===== src/rtl/bcd_disp_pkg.sv =====
// Shared constants and types for the 9-digit multiplexed BCD display scanner.
// Segment codes are active-low, bit0 = a through bit6 = g.
package bcd_disp_pkg;

    localparam int NUM_DIGITS = 9;

    localparam logic [6:0] SEG_0    = 7'h40;
    localparam logic [6:0] SEG_1    = 7'h79;
    localparam logic [6:0] SEG_2    = 7'h24;
    localparam logic [6:0] SEG_3    = 7'h30;
    localparam logic [6:0] SEG_4    = 7'h19;
    localparam logic [6:0] SEG_5    = 7'h12;
    localparam logic [6:0] SEG_6    = 7'h02;
    localparam logic [6:0] SEG_7    = 7'h78;
    localparam logic [6:0] SEG_8    = 7'h00;
    localparam logic [6:0] SEG_9    = 7'h10;
    localparam logic [6:0] SEG_DASH = 7'h3F;
    localparam logic [6:0] SEG_OFF  = 7'h7F;

    typedef enum logic {
        ST_GAP  = 1'b0,
        ST_SHOW = 1'b1
    } scan_state_t;

endpackage


===== src/rtl/bcd_to_seg7.sv =====
// Combinational BCD to active-low 7-segment decoder; non-decimal codes show a dash.
module bcd_to_seg7
    import bcd_disp_pkg::*;
(
    input  logic [3:0] i_bcd,
    output logic [6:0] o_seg
);

    // Digit lookup, codes 10..15 fall through to the dash pattern
    always_comb begin
        o_seg = SEG_DASH;
        case (i_bcd)
            4'd0:    o_seg = SEG_0;
            4'd1:    o_seg = SEG_1;
            4'd2:    o_seg = SEG_2;
            4'd3:    o_seg = SEG_3;
            4'd4:    o_seg = SEG_4;
            4'd5:    o_seg = SEG_5;
            4'd6:    o_seg = SEG_6;
            4'd7:    o_seg = SEG_7;
            4'd8:    o_seg = SEG_8;
            4'd9:    o_seg = SEG_9;
            default: o_seg = SEG_DASH;
        endcase
    end

endmodule


===== src/rtl/bcd_display_scan.sv =====
// Time-multiplexed scanner for a 9-digit common-anode display with a blanking
// gap at the start of each slot and optional leading-zero suppression.
module bcd_display_scan
    import bcd_disp_pkg::*;
#(
    parameter int CLK_DIV   = 50000,
    parameter int BLANK_CYC = 16,
    parameter int LZB       = 1
)(
    input  logic       Clk,
    input  logic       Reset_n,
    input  logic       Load,
    input  logic [3:0] BCD0,
    input  logic [3:0] BCD1,
    input  logic [3:0] BCD2,
    input  logic [3:0] BCD3,
    input  logic [3:0] BCD4,
    input  logic [3:0] BCD5,
    input  logic [3:0] BCD6,
    input  logic [3:0] BCD7,
    input  logic [3:0] BCD8,
    output logic [6:0] Seg,
    output logic [8:0] An,
    output logic       Frame_done
);

    localparam int               CW        = (CLK_DIV > 1) ? $clog2(CLK_DIV) : 1;
    localparam logic [CW-1:0]    CNT_MAX   = CW'(CLK_DIV - 1);
    localparam logic [3:0]       IDX_MAX   = 4'(NUM_DIGITS - 1);
    localparam scan_state_t      RST_STATE = (BLANK_CYC == 0) ? ST_SHOW : ST_GAP;

    logic [CW-1:0]         r_cnt;
    logic [3:0]            r_idx;
    scan_state_t           r_state;
    logic [3:0]            r_shadow [NUM_DIGITS];
    logic [6:0]            r_seg;
    logic [8:0]            r_an;
    logic                  r_frame;

    logic [3:0]            w_bcd [NUM_DIGITS];
    logic [CW-1:0]         w_cnt_nxt;
    logic                  w_gap_nxt;
    logic [NUM_DIGITS-1:0] w_lead_zero;
    logic                  w_zero_run;
    logic [3:0]            w_digit;
    logic [6:0]            w_seg;
    logic [8:0]            w_an;

    // Gather digit inputs into an indexable array
    always_comb begin
        w_bcd[0] = BCD0;
        w_bcd[1] = BCD1;
        w_bcd[2] = BCD2;
        w_bcd[3] = BCD3;
        w_bcd[4] = BCD4;
        w_bcd[5] = BCD5;
        w_bcd[6] = BCD6;
        w_bcd[7] = BCD7;
        w_bcd[8] = BCD8;
    end

    assign w_cnt_nxt = (r_cnt == CNT_MAX) ? {CW{1'b0}} : (r_cnt + {{(CW-1){1'b0}}, 1'b1});

    // The gap compare is elided entirely when there is no gap
    generate
        if (BLANK_CYC == 0) begin : g_no_gap
            assign w_gap_nxt = 1'b0;
        end else begin : g_gap
            localparam logic [CW-1:0] BLANK_W = CW'(BLANK_CYC);
            assign w_gap_nxt = (w_cnt_nxt < BLANK_W);
        end
    endgenerate

    // Digit i is a leading zero when it and every more significant digit are zero
    always_comb begin
        w_lead_zero    = '0;
        w_zero_run     = 1'b1;
        for (int i = NUM_DIGITS - 1; i >= 1; i--) begin
            w_zero_run     = w_zero_run && (r_shadow[i] == 4'd0);
            w_lead_zero[i] = w_zero_run && (LZB != 0);
        end
    end

    assign w_digit = (r_idx <= IDX_MAX) ? r_shadow[r_idx] : 4'd0;

    bcd_to_seg7 u_dec (
        .i_bcd (w_digit),
        .o_seg (w_seg)
    );

    // Anode pattern for the current slot before it is registered
    always_comb begin
        w_an = 9'h1FF;
        if ((r_state == ST_SHOW) && (r_idx <= IDX_MAX) && !w_lead_zero[r_idx]) begin
            w_an[r_idx] = 1'b0;
        end else begin
            w_an = 9'h1FF;
        end
    end

    // Scan counters, gap/show state, shadow capture and registered outputs
    always_ff @(posedge Clk) begin
        if (!Reset_n) begin
            r_cnt   <= '0;
            r_idx   <= 4'd0;
            r_state <= RST_STATE;
            for (int i = 0; i < NUM_DIGITS; i++) r_shadow[i] <= 4'd0;
            r_seg   <= SEG_OFF;
            r_an    <= 9'h1FF;
            r_frame <= 1'b0;
        end else begin
            r_cnt   <= w_cnt_nxt;
            if (r_cnt == CNT_MAX) begin
                r_idx <= (r_idx >= IDX_MAX) ? 4'd0 : (r_idx + 4'd1);
            end else begin
                r_idx <= r_idx;
            end
            r_state <= w_gap_nxt ? ST_GAP : ST_SHOW;
            if (Load) begin
                for (int i = 0; i < NUM_DIGITS; i++) r_shadow[i] <= w_bcd[i];
            end else begin
                for (int i = 0; i < NUM_DIGITS; i++) r_shadow[i] <= r_shadow[i];
            end
            r_seg   <= w_seg;
            r_an    <= w_an;
            r_frame <= (r_idx == IDX_MAX) && (r_cnt == CNT_MAX);
        end
    end

    assign Seg        = r_seg;
    assign An         = r_an;
    assign Frame_done = r_frame;

endmodule


===== config.mk =====
export PLATFORM = asap7
export DESIGN_NAME = bcd_display_scan
export DESIGN_NICKNAME = d
export VERILOG_FILES = /design/src/rtl/bcd_disp_pkg.sv /design/src/rtl/bcd_to_seg7.sv /design/src/rtl/bcd_display_scan.sv
export SDC_FILE = /design/constraint.sdc
export NUM_CORES = 1
export LEC_CHECK = 0
export BUFFER_PORTS_ARGS = -buffer_cell BUFx2_ASAP7_75t_R
export CORE_MARGIN = 1.2
export CORE_UTILIZATION = 35
export CORNER = TC
export DETAILED_ROUTE_END_ITERATION = 10
export GPL_TIMING_DRIVEN = 0
export PLACE_DENSITY = 0.63
export SYNTH_ARGS = -nofsm -noshare
export SYNTH_HDL_FRONTEND = slang
export SYNTH_HIERARCHICAL = 1
export SYNTH_MINIMUM_KEEP_SIZE = 0
export SYNTH_SLANG_ARGS = --single-unit

===== constraint.sdc =====
# times in ps, capacitances in fF
create_clock -name Clk -period 717 [get_ports Clk]
set_input_delay 179.25 -clock Clk [delete_from_list [all_inputs] [get_ports Clk]]
set_output_delay 179.25 -clock Clk [all_outputs]
set_load 5 [all_outputs]

# After elaboration in Yosys (flattened, before gate mapping)
# Memory sizes are Yosys's and may differ from the RTL's. A register that Yosys moved wholly into a read port is not among the register bits.
# Cells that the tools add are included.
# W data, S select, Z words.
[totals] ff_bits=31 ramBits=36 mem_bits_ro=112 in_bits=39 out_inout_bits=17 n_memories=2
[mem_list] name="(name not given)" depth=16 width=7 read_ports=1 rd_ports_with_merged_regs=1 wr=0 line_no="bcd_to_seg7.sv:12" source="case (i_bcd)"
[mem_list] name="r_shadow" depth=9 width=4 read_ports=9 rd_ports_with_merged_regs=1 wr=9 line_no="bcd_display_scan.sv:35" source="logic [3:0] r_shadow [NUM_DIGITS];"
[op_classes] addsub=2 order_cmp=5 eq_ne=3 mux=35 bitwise_logic=19 reduce_logical=23
[op_table] cell="$mux W4" n=22
[op_table] cell="$logic_not A4 Y1" n=8
[op_table] cell="$or A1 B1 Y1" n=18
[op_table] cell="$add A16 B1 Y16 const B" n=1
[op_table] cell="$eq A16 B16 Y1 const B" n=1
[op_table] cell="$lt A16 B5 Y1 const B" n=1
[op_table] cell="$mux W16" n=1
[op_table] cell="$logic_and A1 B1 Y1" n=11
[op_table] cell="$mux W1" n=10
[op_table] cell="$not A9 Y9" n=1
[op_table] cell="$lt A4 B5 Y1 const B" n=1
[op_table] cell="$add A4 B1 Y4 const B" n=1
[op_table] cell="$bmux W1 S4" n=1
[op_table] cell="$demux W1 S4" n=1
[op_table] cell="$eq A4 B4 Y1 const B" n=1
[op_table] cell="$ge A4 B1 Y1 const B" n=1
[op_table] cell="$ge A4 B4 Y1 const B" n=1
[op_table] cell="$le A4 B4 Y1 const B" n=1
[op_table] cell="$reduce_and A2 Y1" n=2
[op_table] cell="$logic_not A1 Y1" n=2
[op_table] cell="$ne A0 B0 Y1" n=1

# Logic depth before layout (Yosys ltp)
# Gate-level depths: netlist of run 1.
# An unclocked memory read counts as a cell.
[depth] word_depth=14 mapped_depth=11

# By module
# The synthesis of run 1 kept the hierarchy.
[modules_own_cells] mod="bcd_display_scan" instances=1 cells_each=410 area_each_um2=52.488 seq_area_each_um2=22.745
[modules_own_cells] mod="bcd_to_seg7" instances=1 cells_each=23 area_each_um2=2.245 seq_area_each_um2=0.000

# Worst setup path before layout of run 1
# Ideal clock, no wire load.
[synth_timing] path_kind="reg2reg" from="register r_cnt[0]" to="register r_state" setup_ps=20.0 arrival_time_ps=332.4 t_required_ps=697.0 slack_ps=364.6 path_stages_with_launch=8 path_buffers=1 period_less_slack_ps=352.4 cell_sequence="DFFHQNx1 OR5x1 OR5x1 BUFx3 OR5x1 XNOR2x2 OA21x2 OA31x2"
[synth_via] elab_chain_cells=4
[synth_lines] item="start: declaration" line_no="bcd_display_scan.sv:32" source="logic [CW-1:0] r_cnt;"
[synth_lines] item="start signal: assignment" line_no="bcd_display_scan.sv:112" source="r_cnt <= w_cnt_nxt;"
[synth_lines] item="$add A16 B1 Y16 / $eq A16 B16 Y1 (equally long branches)" line_no="bcd_display_scan.sv:62" source="assign w_cnt_nxt = (r_cnt == CNT_MAX) ? {CW{1'b0}} : (r_cnt + {{(CW-1){1'b0}}, 1'b1});"
[synth_lines] item="$mux W16 (*)" line_no="bcd_display_scan.sv:62"
[synth_lines] item="$lt A16 B5 Y1 (*)" line_no="bcd_display_scan.sv:70" source="assign w_gap_nxt = (w_cnt_nxt < BLANK_W);"
[synth_lines] item="$mux W1 (*)" line_no="bcd_display_scan.sv:118" source="r_state <= w_gap_nxt ? ST_GAP : ST_SHOW;"
[synth_lines] item="end signal: assignment" line_no="bcd_display_scan.sv:118"
[synth_lines] item="end: declaration" line_no="bcd_display_scan.sv:34" source="scan_state_t r_state;"
# Every way passes the cells marked *; elsewhere a longest branch is shown, timed or not.
# A chain may end at the register's enable or synchronous reset.

# Final worst setup path of run 1
# Ends and elaborated chain as after synthesis.

==> results_tabular.tex, run 1 <==
\begin{tabular}{lr}
\hline
Metric & Value \\
\hline
\multicolumn{2}{l}{\textbf{Floorplan}} \\
Effective utilization at floorplan & a little over a third \\
Top-Level Pins & 56 \\
Chip Height & approximately 15 µm \\
Number of standard-cell rows in the floorplan & 45 \\
Die footprint & 222.2 µm² \\
Placeable core region & 150.9 µm² \\
Width of the die & 14.91 µm \\
\multicolumn{2}{l}{\textbf{Worst setup path}} \\
Startpoint class of the critical path & flip-flop \\
Largest fanout on the critical path & 8 \\
Critical Path RT & just under 800 ps \\
Crit end category & flip-flop \\
Crit path DAT & 433 ps \\
Startpoint-to-endpoint class of the critical path & flip-flop to flip-flop \\
\multicolumn{2}{l}{\textbf{Yosys}} \\
Warnings, synthesis & 40 \\
Number of distinct standard cells referenced by the synthesized netlist & 29 \\
Async SR Flop Fraction & 0\% \\
Fraction of the yosys area taken by sequential cells & about 42\% \\
Count leader, synth & DFFHQNx1\_ASAP7\_75t\_R \\
Post-Synthesis Net Count & 472 \\
Cell area after synthesis & 54.73 µm² \\
Area contributors post-synth & DFFHQNx1\_ASAP7\_75t\_R, OA211x2\_ASAP7\_75t\_R, NAND2x1\_ASAP7\_75t\_R, INVx1\_ASAP7\_75t\_R, OA21x2\_ASAP7\_75t\_R \\
Library cell occupying the most area in the post-synthesis netlist & DFFHQNx1\_ASAP7\_75t\_R \\
Leading register cell type out of synthesis & DFFHQNx1\_ASAP7\_75t\_R \\
Area fraction in compound gates after synthesis & roughly a fifth \\
Syn avg cell area & roughly 0.13 µm² \\
Number of synthesized register bits & between 70 and 80 \\
Combinational family with the most area after synthesis & simple AND/OR/NAND/NOR gates \\
Most instantiated cells after synthesis & DFFHQNx1\_ASAP7\_75t\_R, NAND2x1\_ASAP7\_75t\_R, INVx1\_ASAP7\_75t\_R, OA211x2\_ASAP7\_75t\_R, BUFx2\_ASAP7\_75t\_R \\
Adder-cell share of the synthesized area & 0\% \\
Share of synthesized cell area in and, or, nand and nor gates & roughly 29\% \\
XOR/XNOR share of the synthesized area & around 2.4\% \\
Portion of synthesized cell area occupied by the leading cell type & about two fifths \\
Syn Inst Count & roughly 430 \\
\multicolumn{2}{l}{\textbf{Timing}} \\
Setup-violating endpoint count in the final report & 0 \\
Worst Setup Slack, final & 343.3 ps \\
Final worst-path cycle share & between 50 and 60\% \\
Minimum clock period & around 370 ps \\
Final slew viol count & 0 \\
Setup repair after global routing missed its margin & no \\
Max transition margin & between 70\% and 80\% \\
Slew at the pin with the worst max-slew slack & between 70 and 80 ps \\
Setup TNS after final layout & 0 ps \\
Maximum achievable frequency & 2676 MHz \\
Worst clock skew & about 4.3 ps \\
Number of hold violations in the final report & 0 \\
\multicolumn{2}{l}{\textbf{Finish}} \\
Layout cell share with drive strength beyond 1 & 40.04\% \\
\# nets final & 538 \\
Area growth syn-to-layout & 14.62\% \\
Final core utilization & between 40 and 50\% \\
Antenna diodes & 0 \\
Number of fillers in the final layout & 744 \\
\multicolumn{2}{l}{\textbf{Pwr}} \\
Power per unit of standard cell area & just under 4000 nW/µm² \\
Internal power & between 0.15 and 0.2 mW \\
Net switching power & a little over 0.06 mW \\
Leakage component of the power & between 50 and 60 nW \\
Net switching share of the total power & 25.38\% \\
Fraction of power consumed by sequential logic & between 50\% and 60\% \\
Gate power share & between 10 and 15\% \\
Maximum VDD drop & 831.8 µV \\
Share of total power in the clock network & between 20 and 30\% \\
\multicolumn{2}{l}{\textbf{Detailed routing}} \\
Initial DRT Pass Iterations & 4 \\
Final routed wire length divided by cell count & between 1.5 and 2 µm \\
Number of DRC violations after detailed-routing iteration 0 & between 90 and 100 \\
DRT Wirelength & 1.087 mm \\
Post-route DRC & 0 \\
Vias & roughly 3900 \\
Via-per-instance ratio & approximately 6.5 \\
Antenna Violating Nets Remaining & 0 \\
\multicolumn{2}{l}{\textbf{Global route}} \\
Pin count of the biggest net entering global routing & 12 \\
Total global routing track utilization & under 10\% \\
Wire length of the first global-routing pass & $\sim$1.7 mm \\
Via count of the first global-routing pass & roughly 3600 \\
Remaining global-route overflow & 0 \\
\multicolumn{2}{l}{\textbf{Clock tree}} \\
Post-CTS Setup Bufs & 0 \\
Post-CTS Hold Fix Bufs & 0 \\
Clock transition at the register clock pins on the worst setup and hold paths after CTS & between 20 and 25 ps \\
Num Clock Sinks & 78 \\
PostCTS Resize Cnt & 0 \\
Max Root-Sink Buffers & 2 \\
Cts bufs inserted & 9 \\
H-tree depth & 3 \\
CTS tree & done \\
Clock latency reported for the late side of the worst-skew pair & approximately 64 ps \\
Buffer cell driving the clock tree root & BUFx4\_ASAP7\_75t\_R \\
\multicolumn{2}{l}{\textbf{Placed design}} \\
IO buf count & 55 \\
Global placement routability congestion & roughly 0.57 \\
Minimum setup slack after placement & 349.7 ps \\
Post-DP HPWL & 827.9 µm \\
\multicolumn{2}{l}{\textbf{Outcome}} \\
Status & complete, no violations \\
\multicolumn{2}{l}{\textbf{Run}} \\
MaxCap Viol Count & 0 \\
\multicolumn{2}{l}{\textbf{Min path}} \\
Worst min path class & flip-flop to flip-flop \\
\hline
\end{tabular}
## per-layer routing
layer / global-route usage [%] / wire (µm) / vias to the layer above
M7: 0 / 0 / -
M6: 0 / 0 / 0
M5: 2.640 / 40 / 0
M4: 1.975 / 91 / 35
M3: 10.50 / 479 / 182
M2: 14.62 / 476 / 2037
M1: - / - / 1611
## state kept, by name (all words and copies together) (netlist names), named ones only
| signal | cells |
|---|---|
| r_shadow | 36 |
| Frame_done | 1 |
| Seg | 7 |
| An | 9 |
| r_idx | 4 |
| r_cnt | 16 |
| r_state | 1 |
## cells by family (layout without fill, tap and decap cells)
group / Yosys count / count (layout)
simple gates: 171 / 171
compound gates: 96 / 96
buf+inv: 80 / 149
flops: 78 / 78
xor+xnor: 8 / 8
## cell type report
type	instances	area, µm²	share of cell area [%]
Buffer	22	1.618	2.580
Clock buffer	13	1.298	2.068
Clock inverter	1	0.07290	0.1162
Inverter	58	2.537	4.044
Multi-Input combinational cell	275	27.83	44.36
Sequential cell	78	22.74	36.25
Tap cell	90	2.624	4.183
Timing Repair Buffer	55	4.010	6.391
## path summary, 6_finish.rpt
kind	startpoint	end	slack (ps)	cells past startpoint
min	r_cnt[9]	r_cnt[9]	70	2
max reg2reg	r_cnt[0]	r_state	343	7
min reg2reg	r_cnt[9]	r_cnt[9]	70	2
max	r_cnt[0]	r_state	343	7
## power groups by stage
stage	registers (mW)	clock network, mW	logic, mW
3_3_place_gp	0.144	0	0.0337
3_5_place_dp	0.145	0	0.0340
2_1_floorplan	0.144	0	0.0265
6_report	0.139	0.0724	0.0339
4_1_cts	0.139	0.0741	0.0341
5_1_grt	0.140	0.0786	0.0358
## metrics by stage
stage | power (mW) | cells | hold WS, ps | cell area [µm²]
after floorplan | 0.1701 | 433 | 65.87 | 54.73
after global placement | 0.1782 | 578 | 68.76 | 61.37
after detailed placement | 0.1785 | 578 | 69.84 | 61.37
after CTS | 0.2476 | 592 | 70.25 | 62.74
after global routing | 0.2542 | 592 | 72.30 | 62.74
final | 0.2457 | 592 | 69.79 | 62.74
## critical path, stage by stage, from the launching register on
cell	delay, ps
DFFHQNx1_ASAP7_75t_R	72
OR5x1_ASAP7_75t_R	70
OR5x1_ASAP7_75t_R	52
BUFx3_ASAP7_75t_R	27
OR3x1_ASAP7_75t_R	38
AO32x1_ASAP7_75t_R	33
OR5x1_ASAP7_75t_R	48
OA31x2_ASAP7_75t_R	26
## cell usage in the layout (no fill, tap or decap), types with 4 or more instances in the layout
cell and n:
OR3x1_ASAP7_75t_R 14, OR2x2_ASAP7_75t_R 11, BUFx2_ASAP7_75t_R 78, AND3x1_ASAP7_75t_R 18, OR4x1_ASAP7_75t_R 9, NAND2x1_ASAP7_75t_R 66
AO21x1_ASAP7_75t_R 10, AND4x1_ASAP7_75t_R 13, OA211x2_ASAP7_75t_R 52, OR5x1_ASAP7_75t_R 5, OA21x2_ASAP7_75t_R 17, INVx1_ASAP7_75t_R 58
AND2x2_ASAP7_75t_R 19, DFFHQNx1_ASAP7_75t_R 78, XNOR2x2_ASAP7_75t_R 4, AND5x1_ASAP7_75t_R 4, BUFx4_ASAP7_75t_R 9, NOR2x1_ASAP7_75t_R 11
AOI21x1_ASAP7_75t_R 4, OAI21x1_ASAP7_75t_R 5
(Power assumes the default switching activity.)
==> run 2, diff against run 1 <==
ABC_AREA = 1   (was default)
PLACE_DENSITY = 0.64   (was 0.63)
clock period = 320 ps   (was 717 ps; I/O delays follow)
==> run 2 against run 1 <==
  * Synthesized area is 4.4% higher
  * Setup slack worse by 340 ps
  * Clock power rose to 2.8 times the previous value
  * Hold slack got worse by 38 ps
  * Sequential power grew 120%
  * Register-to-register slack worse by 340 ps
  * Non-clock buffer count grew 9
  * Cell count rose by 6.6%
  * Count of clock-buffer cells in the layout shrank 2
  * Routed wire length decreased by 1.8%
==> results_tabular.tex, run 2 <==
\begin{tabular}{lr}
\hline
Metric & Value \\
\hline
\multicolumn{2}{l}{\textbf{Placed design}} \\
Post-DP HPWL & 836.9 µm (+1.1\%) \\
Minimum setup slack after placement & -20.02 ps (-369.7 ps) \\
Global placement routability congestion & 0.5560 (-3.1\%) \\
IO buf count & 55 (unchanged) \\
\multicolumn{2}{l}{\textbf{Finish}} \\
Final core utilization & 42.88\% (+1.3 points) \\
Sequential cell area & 22.74 µm² (unchanged) \\
Antenna diodes & 0 (unchanged) \\
Max reg flops & 36 (unchanged) \\
Number of fillers in the final layout & 837 (+13\%) \\
Area growth syn-to-layout & 18.24\% \\
Area of the multi-input gates & 28.93 µm² (+3.9\%) \\
Layout cell share with drive strength beyond 1 & 30.61\% (-9.4 points) \\
Most common cell after layout, fill and taps aside & INVx1\_ASAP7\_75t\_R \\
\# nets final & 573 (+6.5\%) \\
Leading cell types in the layout, fill and taps excluded & INVx1\_ASAP7\_75t\_R, DFFHQNx1\_ASAP7\_75t\_R, BUFx2\_ASAP7\_75t\_R, NOR2x1\_ASAP7\_75t\_R, AO21x1\_ASAP7\_75t\_R \\
Largest register by flop count & r\_shadow \\
\multicolumn{2}{l}{\textbf{Worst setup path}} \\
Startpoint-to-endpoint class of the critical path & flip-flop to flip-flop \\
Crit path DAT & 379 ps (-54 ps) \\
Startpoint class of the critical path & flip-flop \\
Crit end category & flip-flop \\
Critical Path RT & 381 ps (-395 ps) \\
Cell-by-cell listing of the critical path & BUFx6f -> BUFx12f -> AO21x1 -> AO21x1 -> AO21x1 -> AO21x1 -> AOI21x1 -> BUFx6f -> XNOR2x2 -> NAND2x2 -> NAND2x2 -> OR2x2 \\
Largest fanout on the critical path & 7 (-1) \\
Crit-path most repeated cell & AO21x1\_ASAP7\_75t\_R \\
Peak per-stage delay on the critical path & 56 ps (-16 ps) \\
Slowest cell on the critical path & DFFHQNx1\_ASAP7\_75t\_R \\
\multicolumn{2}{l}{\textbf{Pwr}} \\
Share of total power in the clock network & 35.3\% (+5.8 points) \\
Net switching share of the total power & 26.27\% (+0.89 points) \\
Power per unit of standard cell area & 8551 nW/µm² (+120\%) \\
Gate power share & 11.8\% (-2.0 points) \\
Power Total & 0.5779 mW (+140\%) \\
Internal power & 0.4260 mW (+130\%) \\
Fraction of power consumed by sequential logic & 52.9\% (-3.8 points) \\
Net switching power & 0.1518 mW (+140\%) \\
Maximum VDD drop & 1980 µV (+140\%) \\
Leakage component of the power & 62.09 nW (+13\%) \\
\multicolumn{2}{l}{\textbf{Global route}} \\
Via count of the first global-routing pass & 3728 (+2.5\%) \\
Pin count of the biggest net entering global routing & 15 (+3) \\
Wire length of the first global-routing pass & 1.715 mm (-1.5\%) \\
Remaining global-route overflow & 0 (unchanged) \\
Total global routing track utilization & 5.881\% (-0.17 points) \\
\multicolumn{2}{l}{\textbf{Yosys}} \\
Syn avg cell area & 0.1253 µm² (-0.84\%) \\
Warnings, synthesis & 40 (unchanged) \\
Portion of synthesized cell area occupied by the leading cell type & 39.80\% (-1.8 points) \\
Count leader, synth & INVx1\_ASAP7\_75t\_R \\
Async SR Flop Fraction & 0\% (unchanged) \\
Most instantiated cells after synthesis & INVx1\_ASAP7\_75t\_R, DFFHQNx1\_ASAP7\_75t\_R, NOR2x1\_ASAP7\_75t\_R, AO21x1\_ASAP7\_75t\_R, NAND2x1\_ASAP7\_75t\_R \\
Syn Inst Count & 456 (+5.3\%) \\
Cell area after synthesis & 57.15 µm² (+4.4\%) \\
Area contributors post-synth & DFFHQNx1\_ASAP7\_75t\_R, AO22x1\_ASAP7\_75t\_R, NOR2x1\_ASAP7\_75t\_R, INVx1\_ASAP7\_75t\_R, AO21x1\_ASAP7\_75t\_R \\
Number of distinct standard cells referenced by the synthesized netlist & 32 (+10\%) \\
Leading register cell type out of synthesis & DFFHQNx1\_ASAP7\_75t\_R \\
Post-Synthesis Net Count & 495 (+4.9\%) \\
Number of synthesized register bits & 78 (unchanged) \\
Fraction of the yosys area taken by sequential cells & 39.80\% (-1.8 points) \\
Library cell occupying the most area in the post-synthesis netlist & DFFHQNx1\_ASAP7\_75t\_R \\
\multicolumn{2}{l}{\textbf{Floorplan}} \\
Number of standard-cell rows in the floorplan & 46 (+2.2\%) \\
Die footprint & 230.4 µm² (+3.7\%) \\
Top-Level Pins & 56 (unchanged) \\
Effective utilization at floorplan & 36.26\% (about the same) \\
Width of the die & 15.18 µm (+1.8\%) \\
Chip Height & 15.18 µm (+1.8\%) \\
Placeable core region & 157.6 µm² (+4.4\%) \\
\multicolumn{2}{l}{\textbf{Detailed routing}} \\
Post-route DRC & 0 (unchanged) \\
M4 wire length & 68 µm (-25\%) \\
Final routed wire length divided by cell count & 1.691 µm (-7.9\%) \\
Via-per-instance ratio & 6.019 (-7.8\%) \\
WL M2 & 446 µm (-6.3\%) \\
Antenna Violating Nets Remaining & 0 (unchanged) \\
Initial DRT Pass Iterations & 4 (unchanged) \\
M3 wirelength from detailed routing & 504 µm (+5.2\%) \\
Vias & 3798 (-1.7\%) \\
DRT Wirelength & 1.067 mm (-1.8\%) \\
Number of DRC violations after detailed-routing iteration 0 & 38 (-60\%) \\
\multicolumn{2}{l}{\textbf{Timing}} \\
Worst clock skew & 4.790 ps (+0.4534 ps) \\
Final slew viol count & 0 (unchanged) \\
Max transition margin & 69.58\% (-6.2 points) \\
Setup repair after global routing missed its margin & yes \\
Maximum achievable frequency & 3146 MHz (+18\%) \\
Minimum clock period & 317.9 ps (-55.81 ps) \\
Number of hold violations in the final report & 0 (unchanged) \\
Setup TNS after final layout & 0 ps (unchanged) \\
Final worst-path cycle share & 99.33\% (+47 points) \\
Setup-violating endpoint count in the final report & 0 (unchanged) \\
Slew at the pin with the worst max-slew slack & 97.35 ps (+19.92 ps) \\
Worst Setup Slack, final & 2.131 ps (-341.2 ps) \\
\multicolumn{2}{l}{\textbf{Min path}} \\
Worst min path class & primary input to flip-flop \\
Hold Startpoint & BCD4[2] \\
\multicolumn{2}{l}{\textbf{Clock tree}} \\
Num Clock Sinks & 78 (unchanged) \\
H-tree depth & 3 (unchanged) \\
Clock transition at the register clock pins on the worst setup and hold paths after CTS & 27 ps (+4 ps) \\
Buffer cell driving the clock tree root & BUFx4\_ASAP7\_75t\_R \\
Clock latency reported for the late side of the worst-skew pair & 66 ps (about the same) \\
CTS tree & done \\
Cts bufs inserted & 9 (unchanged) \\
Max Root-Sink Buffers & 2 (unchanged) \\
Post-CTS Hold Fix Bufs & 0 (unchanged) \\
\multicolumn{2}{l}{\textbf{Outcome}} \\
Status & complete, no violations \\
\multicolumn{2}{l}{\textbf{Run}} \\
MaxCap Viol Count & 0 (unchanged) \\
\hline
\end{tabular}
-- run 2: final timing paths --
path                         end  slack, ps  cells past startpoint
setup / recovery          Seg[3]          2                     12
hold / removal    r_shadow[4][2]         32                      2
setup reg to reg          Seg[3]          2                     12
hold reg to reg   r_shadow[0][2]         65                      2
-- run 2: power by group through the flow --
stage	clock, mW	combinational [mW]	sequential, mW
2_1_floorplan	0	0.0490	0.317
3_3_place_gp	0	0.0644	0.318
3_5_place_dp	0	0.0650	0.318
4_1_cts	0.206	0.0666	0.306
5_1_grt	0.216	0.0718	0.306
6_report	0.204	0.0680	0.306
-- run 2: logic make-up (layout without fill, tap and decap cells) --
logic type / after synthesis / count (layout) / share of synthesized area [%]
AOI/OAI and AO/OA: 122 / 122 / 24.01
xor gates and xnor gates: 8 / 8 / 2.245
buffers and inverters: 105 / 188 / 9.694
DFF: 78 / 78 / 39.80
and+or+nand+nor: 143 / 143 / 24.26
-- run 2: timing repair --
| action | 4_1_cts | 5_1_grt |
|---|---|---|
| endpoints found under the setup margin | 7 | 4 |
| cloned | 1 | 0 |
| gates resized for setup | 9 | 5 |
| setup buffers | 6 | 5 |
| pin swaps | 3 | 4 |
-- run 2: layout make-up --
cell class,count,area share (%)
flip-flops and latches,78,33.66
clock inverters,5,0.9924
multi-input cells,273,42.80
well taps,92,3.970
inverters,86,5.868
plain buffers,19,2.869
clock buffers,11,2.114
repair buffers,67,7.724
-- run 2: layer usage --
metal | global-route usage (%) | vias up | part of all wire (%)
M3 | 11.25 | 138 | 47
M6 | 0 | 0 | 0
M1 | - | 1629 | -
M4 | 1.925 | 42 | 6.4
M7 | 0 | - | 0
M2 | 12.89 | 1989 | 42
M5 | 2.686 | 0 | 4.5
-- run 2: worst max-delay path: cells and delay by family, from the launching register on --
family	cells	cell delay (ps)
AO/OA/AOI/OAI	5	102
XOR/XNOR	1	41
buffers and inverters	3	68
flip-flops	1	56
AND/OR/NAND/NOR	3	45
-- run 2: per-stage QoR --
step / std cells / hold WS [ps] / instance area [µm²]
floorplan: 456 / 62.34 / 57.21
global placement: 603 / 66.11 / 63.90
detailed placement: 603 / 65.48 / 63.90
CTS: 626 / 30.38 / 66.95
global route: 631 / 27.02 / 67.58
finish: 631 / 31.92 / 67.58
==> run 3, diff against run 2 <==
PLACE_DENSITY = 0.63   (was 0.64)
clock period = 380 ps   (was 320 ps; I/O delays follow)
==> run 3 against run 2 <==
  * Flip-flop and latch count unchanged
  * Critical endpoint unchanged
  * Hold slack improved by 17 ps
  * Combinational power decreased by 20%
  * First-iteration DRC count increased by 16%
  * Die area unchanged
  * Power decreased by 15%
==> results_tabular.tex, run 3 (synthesis results as in run 2) <==
\begin{tabular}{lr}
\hline
Metric & Value \\
\hline
\multicolumn{2}{l}{\textbf{Clock tree}} \\
H-tree depth & 3 (unchanged) \\
Buffer cell driving the clock tree root & BUFx4\_ASAP7\_75t\_R \\
Num Clock Sinks & 78 (unchanged) \\
Post-CTS Hold Fix Bufs & 0 (unchanged) \\
CTS tree & done \\
Clock transition at the register clock pins on the worst setup and hold paths after CTS & 24 ps (-3 ps) \\
Clock latency reported for the late side of the worst-skew pair & 64 ps (about the same) \\
Post-CTS Setup Bufs & 0 (-6) \\
Max Root-Sink Buffers & 2 (unchanged) \\
Cts bufs inserted & 9 (unchanged) \\
\multicolumn{2}{l}{\textbf{Floorplan}} \\
Top-Level Pins & 56 (unchanged) \\
Width of the die & 15.18 µm (unchanged) \\
Chip Height & 15.18 µm (unchanged) \\
Placeable core region & 157.6 µm² (unchanged) \\
Effective utilization at floorplan & 36.26\% (unchanged) \\
Number of standard-cell rows in the floorplan & 46 (unchanged) \\
Die footprint & 230.4 µm² (unchanged) \\
\multicolumn{2}{l}{\textbf{Worst setup path}} \\
Crit end category & flip-flop \\
FF-to-FF path depth & 13 (+1) \\
Critical R2R Capture & Seg[3] \\
Startpoint-to-endpoint class of the critical path & flip-flop to flip-flop \\
Critical Path RT & 440 ps (+59 ps) \\
Startpoint class of the critical path & flip-flop \\
Crit path DAT & 419 ps (+40 ps) \\
R2R Setup Slk & 21 ps (+19 ps) \\
Largest fanout on the critical path & 10 (+3) \\
\multicolumn{2}{l}{\textbf{Min path}} \\
WHS Endpoint & r\_shadow[4][3] \\
Hold depth & 2 (unchanged) \\
Worst min path class & primary input to flip-flop \\
Hold Startpoint & BCD4[3] \\
\multicolumn{2}{l}{\textbf{Timing}} \\
Worst clock skew & 3.985 ps (-0.8056 ps) \\
Final worst-path cycle share & 94.40\% (-4.9 points) \\
Minimum clock period & 358.7 ps (+40.86 ps) \\
Final slew viol count & 0 (unchanged) \\
Max transition margin & 69.63\% (about the same) \\
Setup repair after global routing missed its margin & no \\
Setup TNS after final layout & 0 ps (unchanged) \\
Slew at the pin with the worst max-slew slack & 97.20 ps (-0.1522 ps) \\
Setup-violating endpoint count in the final report & 0 (unchanged) \\
Maximum achievable frequency & 2788 MHz (-11\%) \\
Number of hold violations in the final report & 0 (unchanged) \\
Worst Setup Slack, final & 21.27 ps (+19.14 ps) \\
\multicolumn{2}{l}{\textbf{Global route}} \\
Via count of the first global-routing pass & 3787 (+1.6\%) \\
Pin count of the biggest net entering global routing & 13 (-2) \\
Wire length of the first global-routing pass & 1.729 mm (+0.82\%) \\
Total global routing track utilization & 5.918\% (+0.037 points) \\
Remaining global-route overflow & 0 (unchanged) \\
\multicolumn{2}{l}{\textbf{Detailed routing}} \\
Via-per-instance ratio & 6.184 (+2.7\%) \\
Initial DRT Pass Iterations & 4 (unchanged) \\
DRT Wirelength & 1.068 mm (about the same) \\
Antenna Violating Nets Remaining & 0 (unchanged) \\
Final routed wire length divided by cell count & 1.728 µm (+2.2\%) \\
WL M2 & 457 µm (+2.5\%) \\
M4 wire length & 71 µm (+4.4\%) \\
Post-route DRC & 0 (unchanged) \\
M3 wirelength from detailed routing & 490 µm (-2.8\%) \\
Number of DRC violations after detailed-routing iteration 0 & 44 (+16\%) \\
Vias & 3822 (+0.63\%) \\
\multicolumn{2}{l}{\textbf{Finish}} \\
Max reg flops & 36 (unchanged) \\
Layout cell share with drive strength beyond 1 & 28.52\% (-2.1 points) \\
Leading cell types in the layout, fill and taps excluded & INVx1\_ASAP7\_75t\_R, DFFHQNx1\_ASAP7\_75t\_R, BUFx2\_ASAP7\_75t\_R, NOR2x1\_ASAP7\_75t\_R, AO21x1\_ASAP7\_75t\_R \\
Most common cell after layout, fill and taps aside & INVx1\_ASAP7\_75t\_R \\
Area growth syn-to-layout & 15.28\% \\
Antenna diodes & 0 (unchanged) \\
\# nets final & 561 (-2.1\%) \\
Largest register by flop count & r\_shadow \\
\multicolumn{2}{l}{\textbf{Run}} \\
MaxCap Viol Count & 0 (unchanged) \\
\multicolumn{2}{l}{\textbf{Placed design}} \\
Global placement routability congestion & 0.5472 (-1.6\%) \\
Minimum setup slack after placement & 10.86 ps (+30.88 ps) \\
Post-DP HPWL & 852.5 µm (+1.9\%) \\
IO buf count & 55 (unchanged) \\
\multicolumn{2}{l}{\textbf{Pwr}} \\
Leakage component of the power & 58.48 nW (-5.8\%) \\
Maximum VDD drop & 1918 µV (-3.1\%) \\
Power Total & 0.4940 mW (-15\%) \\
Power per unit of standard cell area & 7498 nW/µm² (-12\%) \\
\multicolumn{2}{l}{\textbf{Outcome}} \\
Status & complete, no violations \\
\hline
\end{tabular}
==> run 3: worst max path at each step <==
stage               from      to  slack [ps]  cells past startpoint
2_1_floorplan  flip-flop  Seg[3]          37                     13
4_1_cts        flip-flop  Seg[3]           8                     13
3_5_place_dp   flip-flop  Seg[1]          11                     12
3_3_place_gp   flip-flop  Seg[1]          14                     12
6_report       flip-flop  Seg[3]          21                     13
5_1_grt        flip-flop  Seg[3]          10                     13
==> run 3: routing by layer <==
layer / vias to the layer above / track usage (%) / part of all wire [%]
M6: 0 / 0 / 0
M4: 49 / 1.684 / 6.6
M3: 139 / 11.21 / 46
M7: - / 0 / 0
M2: 2030 / 13.19 / 43
M5: 0 / 2.847 / 4.5
M1: 1604 / - / -
==> run 3: layout make-up <==
class / instances / area [µm²]
fill: 801 / 91.72
multi-input combinational: 273 / 28.87
sequential: 78 / 22.74
timing repair buffer: 55 / 4.010
inverter: 86 / 3.878
tap: 92 / 2.683
clock buffer: 14 / 1.954
buffer: 19 / 1.677
clock inverter: 1 / 0.07290
==> run 3: what timing repair did <==
action,in CTS,in global routing
hold endpoints to repair,0,0
endpoints found under the setup margin,0,2
resized for setup,0,1
==> run 3: metrics by stage <==
stage	instances	utilization [%]	hold WS, ps	cell area [µm²]
6_report	618	41.80	49.22	65.89
5_1_grt	618	41.80	44.40	65.89
4_1_cts	618	41.79	46.87	65.87
3_5_place_dp	603	40.51	66.10	63.85
3_3_place_gp	603	40.51	65.80	63.85
2_1_floorplan	456	-	62.34	57.15
==> run 3: worst max-delay path, stage by stage (launching register included) <==
cell and delay [ps]:
DFFHQNx1_ASAP7_75t_R 50, BUFx2_ASAP7_75t_R 33, INVx2_ASAP7_75t_R 22, BUFx2_ASAP7_75t_R 36, OA21x2_ASAP7_75t_R 27, OA21x2_ASAP7_75t_R 22, OAI21x1_ASAP7_75t_R 9, AO21x1_ASAP7_75t_R 24
AOI21x1_ASAP7_75t_R 15, BUFx6f_ASAP7_75t_R 25, XNOR2x2_ASAP7_75t_R 42, NAND2x2_ASAP7_75t_R 14, NAND2x2_ASAP7_75t_R 9, OR2x2_ASAP7_75t_R 22
==> run 3: report_power, final <==
part	internal [mW]	leakage [nW]	switching, mW
Combinational	0.0265	38.5	0.0279
Clock	0.0990	2.69	0.0829
Sequential	0.252	17.3	0.00596
